File: src/rtl/serial_adder_ctrl.sv
// Bit-serial add/subtract sequencer: one full_adder time-multiplexed over WIDTH cycles, LSB first.
// Operands enter through a valid/ready handshake; the result and flags leave through another.

module full_adder (
    input  logic a,
    input  logic b,
    input  logic ci,
    output logic s,
    output logic co
);
    assign s  = a ^ b ^ ci;
    assign co = (a & b) | (ci & (a ^ b));
endmodule

module serial_adder_ctrl #(
    parameter  int unsigned WIDTH = 8,
    localparam int unsigned CW    = $clog2(WIDTH)
) (
    input  logic             clk,
    input  logic             rst_n,
    input  logic             in_valid,
    output logic             in_ready,
    input  logic [WIDTH-1:0] a,
    input  logic [WIDTH-1:0] b,
    input  logic             c_in,
    input  logic             sub,
    output logic             out_valid,
    input  logic             out_ready,
    output logic [WIDTH-1:0] sum,
    output logic             carry_out,
    output logic             overflow,
    output logic             busy
);

    typedef enum logic [1:0] {StIdle, StRun, StDone} state_e;

    state_e           state_q, state_d;
    logic [CW-1:0]    cnt_q, cnt_d;
    logic             carry_q, carry_d;
    logic [WIDTH-1:0] a_sh_q, a_sh_d;
    logic [WIDTH-1:0] b_sh_q, b_sh_d;
    logic [WIDTH-1:0] res_sh_q, res_sh_d;
    logic [WIDTH-1:0] sum_q, sum_d;
    logic             cout_q, cout_d;
    logic             ovf_q, ovf_d;
    logic             fa_s, fa_co;

    full_adder u_fa (
        .a  (a_sh_q[0]),
        .b  (b_sh_q[0]),
        .ci (carry_q),
        .s  (fa_s),
        .co (fa_co)
    );

    always_comb begin
        state_d  = state_q;
        cnt_d    = cnt_q;
        carry_d  = carry_q;
        a_sh_d   = a_sh_q;
        b_sh_d   = b_sh_q;
        res_sh_d = res_sh_q;
        sum_d    = sum_q;
        cout_d   = cout_q;
        ovf_d    = ovf_q;
        unique case (state_q)
            StIdle: begin
                if (in_valid) begin
                    a_sh_d  = a;
                    // Subtraction is A + ~B + 1: invert B and force the initial carry.
                    b_sh_d  = sub ? ~b : b;
                    carry_d = sub | c_in;
                    cnt_d   = '0;
                    state_d = StRun;
                end
            end
            StRun: begin
                a_sh_d   = a_sh_q >> 1;
                b_sh_d   = b_sh_q >> 1;
                res_sh_d = {fa_s, res_sh_q[WIDTH-1:1]};
                carry_d  = fa_co;
                cnt_d    = cnt_q + 1'b1;
                if (cnt_q == CW'(WIDTH - 1)) begin
                    // carry_q here is the carry into the MSB.
                    sum_d   = {fa_s, res_sh_q[WIDTH-1:1]};
                    cout_d  = fa_co;
                    ovf_d   = fa_co ^ carry_q;
                    state_d = StDone;
                end
            end
            StDone: begin
                if (out_ready) begin
                    state_d = StIdle;
                end
            end
            default: state_d = StIdle;
        endcase
    end

    always_ff @(posedge clk or negedge rst_n) begin
        if (!rst_n) begin
            state_q  <= StIdle;
            cnt_q    <= '0;
            carry_q  <= 1'b0;
            a_sh_q   <= '0;
            b_sh_q   <= '0;
            res_sh_q <= '0;
            sum_q    <= '0;
            cout_q   <= 1'b0;
            ovf_q    <= 1'b0;
        end else begin
            state_q  <= state_d;
            cnt_q    <= cnt_d;
            carry_q  <= carry_d;
            a_sh_q   <= a_sh_d;
            b_sh_q   <= b_sh_d;
            res_sh_q <= res_sh_d;
            sum_q    <= sum_d;
            cout_q   <= cout_d;
            ovf_q    <= ovf_d;
        end
    end

    assign in_ready  = (state_q == StIdle);
    assign busy      = (state_q == StRun);
    assign out_valid = (state_q == StDone);
    assign sum       = sum_q;
    assign carry_out = cout_q;
    assign overflow  = ovf_q;

endmodule

File: config.mk
export PLATFORM = ihp-sg13g2
export DESIGN_NAME = serial_adder_ctrl
export DESIGN_NICKNAME = d
export VERILOG_FILES = /design/src/rtl/serial_adder_ctrl.sv
export SDC_FILE = /design/constraint.sdc
export NUM_CORES = 1
export LEC_CHECK = 0
export ABC_AREA = 1
export BUFFER_PORTS_ARGS = -buffer_cell sg13g2_buf_2
export CORE_MARGIN = 25
export CORE_UTILIZATION = 40
export DETAILED_ROUTE_END_ITERATION = 7
export GPL_ROUTABILITY_DRIVEN = 0
export HOLD_SLACK_MARGIN = 0.15
export PLACE_DENSITY = 0.69
export SLEW_MARGIN = 15
export SYNTH_ARGS = -nofsm -noshare
export SYNTH_HDL_FRONTEND = slang
export SYNTH_SLANG_ARGS = --single-unit
File: constraint.sdc
create_clock -name clk -period 0.9 [get_ports clk]
set_input_delay 0.135 -clock clk [delete_from_list [all_inputs] [get_ports clk]]
set_output_delay 0.135 -clock clk [all_outputs]
set_load 0.01 [all_outputs]
==> results.md, run 1 <==
- IO Count: 35
- Hold Crit Depth: 5
- Most frequent CP cell: buf_8
- Post-synth top area share: 57.29%
- Average wire per standard cell: 21.58 µm
- DR DRC count: 0
- DRT Pass-1 Iters: 4
- Critical path arrival: 730 ps
- Buf/Inv on CP: 2
- Clock transition at path regs: 40 ps
- CTS H-tree lvls: 3
- Clk buf depth: 2
- Fill cells: 464
- Final Cycle Share: 95.90%
- VDD IR max: 14470 µV
- LEAKAGE: 251.1 nW
- R2R cell count: 7
- Post-Syn Area: 0.003335 mm²
- Syn Area/Cell: 16.03 µm²
- Grt ovf: 0
- Ys Warns: 1
- Most frequent cells after synthesis: nand2_1 (52), dfrbpq_1 (39), a21oi_1 (21), nor2_1 (21), o21ai_1 (17)
- Critical path class: flip-flop to output port
- Flops & latches, synth: 39
- Via/cell ratio: 5.163
- Clock power frac: 11.3%
- Clock period minus final worst setup slack: 863.1 ps
- First-pass GRT wire length: 9561 µm
- Flop pwr share: 57.5%
- Pins Over Slew Limit: 0
- HPWL after DPL: 4557 µm
- Die area: 0.01997 mm²
- Syn nets: 230
- Crit path max-delay family: flip-flops
- TritonCTS Buffers: 9
- Worst Skew: 5.864 ps
- Final wirelength: 6086 µm
- Sw frac: 26.26%
- CTS sink count: 39
- Vias: 1456
- CTS tree: built
- Critical Path Stages: 3
- Vias in the first global route: 1574
- Inserted Diodes: 0
- Final setup margin: 36.87 ps
- Synth top area cells: dfrbpq_1 (57%), nand2_1 (11%), a21oi_1 (5.7%)
- Largest net degree at the start of global routing: 9
- Pwr dens: 1540 mW/mm²
- Most common cell in the netlist: nand2_1
- Die width: 141.3 µm
- Fmax: 1.159 GHz
- Sequential-to-total area share from yosys stat: 57.29%
- Distinct cells, synth: 19
- Setup violators final: 0
- # rows: 23
- Outcome: finished clean
- Util after Layout: 53.42%
- Initial antenna violation count: 0
- Leading area contributor after synthesis: dfrbpq_1
- Mapped Cells: 208
- Post-route cell area: 0.004213 mm²
- Hold crit path type: input port to flip-flop
- Remaining antenna violation count: 0
- Critical-path top delay cell: dfrbpq_2
- Top_reg_cell synth: dfrbpq_1
- Clk root buf: buf_4
- Final hold slack: 178.6 ps
- Share of cells above drive strength 1: 23.76%
- Tot GR Track Use: 4.434%
- CP endpoint kind: output port
- Worst-path maximum fanout: 5
- Final Hold Viols: 0
- Pre-CTS WS: -39.12 ps
- Tap cells: 0
- Worst-Skew Late Latency: 220 ps
- Final nets: 305
- Critical Path, Cell by Cell: nor2b_2 -> buf_8 -> buf_8
- Core box area: 0.007887 mm²
- Sw Pwr: 0.001704 W
- Layout area overhead: 26.33%
- WP data required: 760 ps
- Initial Util: 42.28%
- Normalized max-slew margin: 92.11%
- Placed instance area: 0.003759 mm²
- Max incr delay on CP: 210 ps
- Worst setup SP type: flip-flop
- Worst slew pin tran: 197.7 ps
- RSZ-0062 raised after global routing: true
- PortBufs: 34
- Logic pwr share: 31.1%
- Max-fanout violation count: 0
- Int Pwr: 0.004785 W
- Max cap viols: 0
- Initial DRC Count: 69
- Chip Height: 141.3 µm
-- final cells by class --
| type | count | area [µm²] | area share, % |
|---|---|---|---|
| Inverter | 16 | 97.98 | 2.326 |
| Sequential cell | 39 | 1914 | 45.43 |
| Timing Repair Buffer | 72 | 809.2 | 19.21 |
| Clock buffer | 9 | 130.6 | 3.101 |
| Multi-Input combinational cell | 145 | 1256 | 29.80 |
| Clock inverter | 1 | 5.443 | 0.1292 |
-- layout by cell type (no fill, tap or decap), types with 2 or more instances in the layout --
cell and instances:
nand2b_1 8, nand3_1 8, xnor2_1 8, o21ai_1 17
buf_1 15, buf_4 12, buf_2 37, nand2_1 52
inv_4 2, nor2_1 20, dlygate4sd3_1 11, buf_8 6
dfrbpq_2 2, inv_1 15, a21oi_1 21, dfrbpq_1 37
nand2_2 5
-- repair_timing --
action,4_1_cts,5_1_grt
hold buffers,11,0
pin swaps,2,2
setup buffers,2,2
setup endpoints to repair,13,29
resized for setup,9,9
hold endpoints to repair,12,0
-- registers in the layout, indices dropped and copies added (netlist names) --
name and flops:
res_sh_q 7, a_sh_q 8, cnt_q 3, state_q 2
overflow 1, sum 8, carry_out 1, b_sh_q 8
carry_q 1
-- tightest hold or removal path: stages --
cell	delay, ps
buf_2	50
xnor2_1	60
nand2_1	40
nand3_1	40
nand2_1	40
-- layer usage --
layer   track usage (%)  wire length [µm]  vias to the layer above  share of wire, %
Metal1                -                 -                      839                 -
Metal2            11.51              3611                      605                59
Metal3            6.674              2378                       12                39
Metal4           0.1401                96                        0               1.6
Metal5                0                 0                        -                 0
-- power groups by stage --
stage                     clock network [W]  registers (W)  logic (W)
final                              0.000737        0.00373    0.00202
after global routing               0.000819        0.00380    0.00231
after CTS                          0.000757        0.00374    0.00197
after detailed placement                  0        0.00376    0.00184
after global placement                    0        0.00375    0.00181
after floorplan                           0        0.00373    0.00117
-- final timing paths --
kind	slack, ps	start	endpoint
max reg2reg	50	state_q[1]	sum[0]
max	40	state_q[0]	busy
min reg2reg	290	cnt_q[2]	cnt_q[2]
min in group asynchronous	500	rst_n	b_sh_q[6]
max in group asynchronous	120	rst_n	sum[4]
min	180	b[5]	b_sh_q[5]
-- through the flow --
stage                     power (W)  cells  setup TNS, ps
final                      0.006490    282              0
after global routing       0.006923    282         -40.52
after CTS                  0.006472    280              0
after detailed placement   0.005600    257         -195.3
after global placement     0.005558    257         -62.22
after floorplan            0.004905    208              0
-- kinds of logic (layout without fill, tap and decap cells) --
family | count (synthesis) | count (layout) | synth area share (%)
flops | 39 | 39 | 57.29
xor+xnor | 9 | 9 | 3.917
simple gates | 98 | 98 | 23.18
compound gates | 38 | 38 | 10.34
buf+inv | 24 | 98 | 5.277
Power figures use the tool's default switching activity.
==> run 2, diff against run 1 <==
--- a/config.mk
+++ b/config.mk
@@ -5,15 +5,16 @@
 export SDC_FILE = /design/constraint.sdc
 export NUM_CORES = 1
 export LEC_CHECK = 0
-export ABC_AREA = 1
 export BUFFER_PORTS_ARGS = -buffer_cell sg13g2_buf_2
 export CORE_MARGIN = 25
 export CORE_UTILIZATION = 40
 export DETAILED_ROUTE_END_ITERATION = 7
 export GPL_ROUTABILITY_DRIVEN = 0
+export GPL_TIMING_DRIVEN = 0
 export HOLD_SLACK_MARGIN = 0.15
 export PLACE_DENSITY = 0.69
 export SLEW_MARGIN = 15
 export SYNTH_ARGS = -nofsm -noshare
 export SYNTH_HDL_FRONTEND = slang
+export SYNTH_HIERARCHICAL = 1
 export SYNTH_SLANG_ARGS = --single-unit
==> results.md, run 2 <==
- Hold Crit Depth: 4 (-1)
- Vias in the first global route: 1523 (-3.2%)
- Tot GR Track Use: 4.572% (+0.14 points)
- Vias: 1352 (-7.1%)
- WP data required: 1010 ps (+250 ps)
- Clk root buf: buf_4
- Chip Height: 142.9 µm (+1.1%)
- Synth top area cells: dfrbpq_1 (55%), mux2_1 (19%), xor2_1 (3.8%)
- Initial antenna violation count: 0 (unchanged)
- Worst Skew: 7.642 ps (+1.778 ps)
- Top_reg_cell synth: dfrbpq_1
- Most common cell in the netlist: dfrbpq_1
- Distinct cells, synth: 22 (+3)
- Initial Util: 41.25% (-1.0 points)
- Clock period minus final worst setup slack: 1041 ps (+178.0 ps)
- Post-route cell area: 0.004616 mm² (+9.6%)
- Remaining antenna violation count: 0 (unchanged)
- Inserted Diodes: 0 (unchanged)
- Final nets: 266 (-13%)
- CP endpoint kind: flip-flop
- IO Count: 35 (unchanged)
- Clk buf depth: 2 (unchanged)
- Hold crit path type: input port to flip-flop
- Mapped Cells: 157 (-25%)
- CTS tree: built
- Fill cells: 451 (-2.8%)
- DRT Pass-1 Iters: 4 (unchanged)
- Post-synth top area share: 55.40% (-1.9 points)
- Ys Warns: 4 (+3)
- Setup violators final: 33 (+33)
- Most frequent cells after synthesis: dfrbpq_1 (39), mux2_1 (36), o21ai_1 (14)
- HPWL after DPL: 4404 µm (-3.4%)
- Final Cycle Share: 115.7% (+20 points)
- Max-fanout violation count: 0 (unchanged)
- Fmax: 0.9605 GHz (-17%)
- Layout area overhead: 33.82%
- Normalized max-slew margin: 90.68% (-1.4 points)
- Flops & latches, synth: 39 (unchanged)
- Worst slew pin tran: 233.7 ps (+35.92 ps)
- Final hold slack: 184.9 ps (+6.265 ps)
- Max cap viols: 0 (unchanged)
- Pre-CTS WS: -581.0 ps (-541.9 ps)
- R2R cell count: 9 (+2)
- Syn Area/Cell: 21.97 µm² (+37%)
- Core box area: 0.008361 mm² (+6.0%)
- PortBufs: 33 (-2.9%)
- DR DRC count: 0 (unchanged)
- Worst-Skew Late Latency: 220 ps (about the same)
- Syn nets: 179 (-22%)
- Critical path class: flip-flop to flip-flop
- Initial DRC Count: 49 (-29%)
- Share of cells above drive strength 1: 30.12% (+6.4 points)
- Final setup margin: -141.1 ps (-178.0 ps)
- Leading area contributor after synthesis: dfrbpq_1
- Worst-path maximum fanout: 8 (+3)
- Failing checks: negative setup slack
- Via/cell ratio: 5.430 (+5.2%)
- Die width: 142.9 µm (+1.1%)
- Grt ovf: 0 (unchanged)
- Die area: 0.02041 mm² (+2.2%)
- Critical path arrival: 1150 ps (+420 ps)
- Final Hold Viols: 0 (unchanged)
- Worst setup SP type: flip-flop
- Clock transition at path regs: 40 ps (about the same)
- # rows: 24 (+4.3%)
- Final wirelength: 6217 µm (+2.2%)
- CTS sink count: 39 (unchanged)
- Placed instance area: 0.003845 mm² (+2.3%)
- VDD IR max: 7409 µV (-49%)
- Average wire per standard cell: 24.97 µm (+16%)
- Largest net degree at the start of global routing: 9 (unchanged)
- Outcome: finished, violations left
- Pins Over Slew Limit: 0 (unchanged)
- LEAKAGE: 273.2 nW (+8.8%)
- Commonest non-fill, non-tap cell in the layout: buf_2
- RSZ-0062 raised after global routing: true
- Post-Syn Area: 0.003449 mm² (+3.4%)
- Post-route total power: 0.007682 W (+18%)
- Tap cells: 0 (unchanged)
- Pwr dens: 1664 mW/mm² (+8.0%)
- Util after Layout: 55.21% (+1.8 points)
- CTS H-tree lvls: 3 (unchanged)
- TritonCTS Buffers: 9 (unchanged)
- Most frequent cells in the layout: buf_2 (39), dfrbpq_1 (37), mux2_1 (36)
- Sequential-to-total area share from yosys stat: 55.40% (-1.9 points)
- First-pass GRT wire length: 10070 µm (+5.3%)
==> run 2: cell types whose count changed in the layout (fill, tap and decap cells not counted), moves of 5 or more <==
cell / previous run / this run
dlygate4sd3_1: 11 / 3
mux2_1: 0 / 36
nand3_1: 8 / 2
nand2_1: 52 / 3
nor2_1: 20 / 3
xor2_1: 1 / 9
a22oi_1: 0 / 8
a21oi_1: 21 / 1
nand2_2: 5 / 0
buf_16: 0 / 7
buf_1: 15 / 30
xnor2_1: 8 / 2
==> run 2: area by class of cell <==
cell class | instances | area, µm² | area share [%]
Clock buffer | 15 | 174.2 | 3.774
Inverter | 12 | 79.83 | 1.730
Clock inverter | 1 | 5.443 | 0.1179
Timing Repair Buffer | 77 | 981.6 | 21.27
Sequential cell | 39 | 1914 | 41.47
Multi-Input combinational cell | 98 | 1297 | 28.11
Buffer | 7 | 163.3 | 3.538
==> run 2: report_power, final <==
part | internal [W] | switching (W)
Sequential | 0.00350 | 0.000331
Clock | 0.000444 | 0.000396
Combinational | 0.00202 | 0.000992
Total | 0.00596 | 0.00172
==> run 2: worst paths after layout <==
kind / from / endpoint / slack [ps]
min in group asynchronous: rst_n / sum[6] / 260
worst max register to register: state_q[1] / a_sh_q[6] / -140
worst min-delay path: b[2] / b_sh_q[2] / 180
max in group asynchronous: rst_n / sum[2] / 150
worst max-delay path: state_q[1] / a_sh_q[6] / -140
worst min register to register: b_sh_q[2] / b_sh_q[2] / 300
==> run 2: repair_timing <==
item                       in CTS  in global routing
setup endpoints to repair      39                 39
hold buffers                    3                  0
resized for setup              48                 10
pin swaps                       2                  5
setup buffers                  24                 10
hold endpoints to repair        2                  0
==> run 2: critical path, cell delays in order (launching register included) <==
cell and delay (ps):
dfrbpq_2 200, buf_8 70, buf_1 70, inv_2 40, buf_8 70, o21ai_1 40
buf_4 130, buf_8 80, buf_8 80, mux2_1 150
==> run 2: logic make-up after synthesis <==
family | share of synthesized area [%]
AND/OR/NAND/NOR | 7.207
AO/OA/AOI/OAI | 6.462
XOR/XNOR | 4.630
flip-flops | 55.40
multiplexers | 18.94
buffers and inverters | 7.365
==> run 2: stage by stage <==
| stage | TNS [ps] | instances |
|---|---|---|
| after floorplan | -72.47 | 157 |
| after global placement | -611.4 | 190 |
| after detailed placement | -14030 | 203 |
| after CTS | -3723 | 244 |
| after global routing | -4964 | 249 |
| final | -3161 | 249 |
==> run 2: metal layers <==
layer	GRT usage [%]	wire (µm)	up-vias
Metal1	-	-	750
Metal4	0	81	0
Metal5	0	0	-
Metal3	7.641	3006	14
Metal2	11.00	3129	588
==> run 3, diff against run 2 <==
--- a/config.mk
+++ b/config.mk
@@ -13,6 +13,7 @@
 export GPL_TIMING_DRIVEN = 0
 export HOLD_SLACK_MARGIN = 0.15
 export PLACE_DENSITY = 0.69
+export RECOVER_POWER = 100
 export SLEW_MARGIN = 15
 export SYNTH_ARGS = -nofsm -noshare
 export SYNTH_HDL_FRONTEND = slang
==> results.md, run 3 (synthesis results as in run 2) <==
- RSZ-0062 raised after global routing: true
- Max cap viols: 0 (unchanged)
- Vias: 1348 (-0.30%)
- Clk root buf: buf_4
- Most frequent CP cell: buf_8
- Most frequent cells in the layout: buf_1 (41), dfrbpq_1 (37), mux2_1 (36)
- Max-fanout violation count: 0 (unchanged)
- Die area: 0.02041 mm² (unchanged)
- Average wire per standard cell: 24.91 µm (-0.23%)
- Setup violators final: 33 (unchanged)
- WL Metal4: 81 µm (unchanged)
- Worst setup SP type: flip-flop
- Critical path class: flip-flop to flip-flop
- Final Hold Viols: 0 (unchanged)
- Final Cycle Share: 115.7% (about the same)
- Worst slew pin tran: 235.4 ps (+1.786 ps)
- Largest net degree at the start of global routing: 9 (unchanged)
- Tot GR Track Use: 4.572% (unchanged)
- Vias in the first global route: 1523 (unchanged)
- Initial antenna violation count: 0 (unchanged)
- Final nets: 266 (unchanged)
- Critical path arrival: 1150 ps (about the same)
- Final setup margin: -141.1 ps (-0.009000 ps)
- Length of routed wiring on Metal2: 3128 µm (about the same)
- # rows: 24 (unchanged)
- Hold crit path type: input port to flip-flop
- Worst Skew: 7.640 ps (-0.002180 ps)
- Critical Path Stages: 9 (unchanged)
- HPWL after DPL: 4404 µm (unchanged)
- VDD IR max: 7414 µV (about the same)
- WP data required: 1010 ps (about the same)
- Remaining antenna violation count: 0 (unchanged)
- CTS H-tree lvls: 3 (unchanged)
- Pwr dens: 1661 mW/mm² (-0.17%)
- Placed instance area: 0.003845 mm² (unchanged)
- Inserted Diodes: 0 (unchanged)
- Max incr delay on CP: 200 ps (about the same)
- Initial DRC Count: 52 (+6.1%)
- Outcome: finished, violations left
- Failing checks: negative setup slack
- Post-route cell area: 0.004596 mm² (-0.43%)
- Clock transition at path regs: 40 ps (about the same)
- Grt ovf: 0 (unchanged)
- Layout area overhead: 33.25%
- Via/cell ratio: 5.414 (-0.30%)
- CTS tree: built
- Hold Crit Depth: 4 (unchanged)
- LEAKAGE: 273.6 nW (+0.14%)
- Commonest non-fill, non-tap cell in the layout: buf_1
- Critical Path, Cell by Cell: buf_8 -> buf_1 -> inv_2 -> buf_8 -> o21ai_1 -> buf_4 -> buf_8 -> buf_8 -> mux2_1
- Clk buf depth: 2 (unchanged)
- First-pass GRT wire length: 10070 µm (unchanged)
- Crit path max-delay family: buffers and inverters
- Fmax: 0.9605 GHz (about the same)
- Chip Height: 142.9 µm (unchanged)
- Pins Over Slew Limit: 0 (unchanged)
- Initial Util: 41.25% (unchanged)
- Critical-path top delay cell: dfrbpq_2
- TritonCTS Buffers: 9 (unchanged)
- PortBufs: 33 (unchanged)
- CP endpoint kind: flip-flop
- Tap cells: 0 (unchanged)
- Pre-CTS WS: -581.0 ps (unchanged)
- IO Count: 35 (unchanged)
- Die width: 142.9 µm (unchanged)
- Clock period minus final worst setup slack: 1041 ps (+0.009000 ps)
- Final wirelength: 6203 µm (-0.23%)
- Core box area: 0.008361 mm² (unchanged)
- DR DRC count: 0 (unchanged)
- Post-route setup TNS: -3157 ps (+3.840 ps)
- Buf/Inv on CP: 7 (unchanged)
- DRT Pass-1 Iters: 4 (unchanged)
- Normalized max-slew margin: 90.61% (about the same)
- R2R cell count: 9 (unchanged)
- Worst-path maximum fanout: 8 (unchanged)
- Worst-Skew Late Latency: 220 ps (about the same)
- Routed wl Metal3: 2993 µm (-0.43%)
- CTS sink count: 39 (unchanged)
- Share of cells above drive strength 1: 25.70% (-4.4 points)
run 3: path summary, 6_finish.rpt:
path / slack [ps] / to / from
worst max-delay path: -140 / a_sh_q[6] / state_q[1]
worst min-delay path: 180 / b_sh_q[2] / b[2]
worst max register to register: -140 / a_sh_q[6] / state_q[1]
worst min register to register: 300 / b_sh_q[2] / b_sh_q[2]
max in group asynchronous: 120 / sum[1] / rst_n
min in group asynchronous: 280 / sum[6] / rst_n
run 3: cell type report:
cell class | count | area, µm²
Timing Repair Buffer | 77 | 961.6
Buffer | 7 | 163.3
Sequential cell | 39 | 1914
Clock inverter | 1 | 5.443
Inverter | 12 | 79.83
Fill cell | 455 | 3765
Clock buffer | 15 | 174.2
Multi-Input combinational cell | 98 | 1297
run 3: per-layer routing:
| layer | vias to the layer above | global-route usage [%] | share of wire [%] |
|---|---|---|---|
| Metal1 | 746 | - | - |
| Metal2 | 588 | 11.00 | 50 |
| Metal3 | 14 | 7.641 | 48 |
| Metal4 | 0 | 0 | 1.3 |
| Metal5 | - | 0 | 0 |
run 3: worst reg2reg max path: cells and delay by family, from the launching register on:
kind                   cells  stage delay (ps)
buffers and inverters      7              540
DFF                        1              200
muxes                      1              150
AOI/OAI and AO/OA          1               40
run 3: through the flow:
step | hold slack (ps) | cells | utilization [%] | total power, W
finish | 184.8 | 249 | 54.97 | 0.007636
global route | 177.8 | 249 | 54.97 | 0.008113
CTS | 168.6 | 244 | 54.38 | 0.007693
detailed placement | 290.1 | 203 | 45.99 | 0.006110
global placement | 280.6 | 190 | 44.86 | 0.005990
floorplan | 232.0 | 157 | - | 0.005482
run 3: power breakdown:
part	total [W]	switching (W)	internal [W]
Sequential	0.00383	0.000329	0.00350
Combinational	0.00297	0.000990	0.00198
Clock	0.000841	0.000396	0.000444
run 3: repair_timing:
action	CTS	global route
gates cloned	0	0
endpoints found under the setup margin	39	39
pin swaps	2	5
resized for setup	48	10
setup buffers	24	10
hold buffers	3	0
endpoints found under the hold margin	2	0
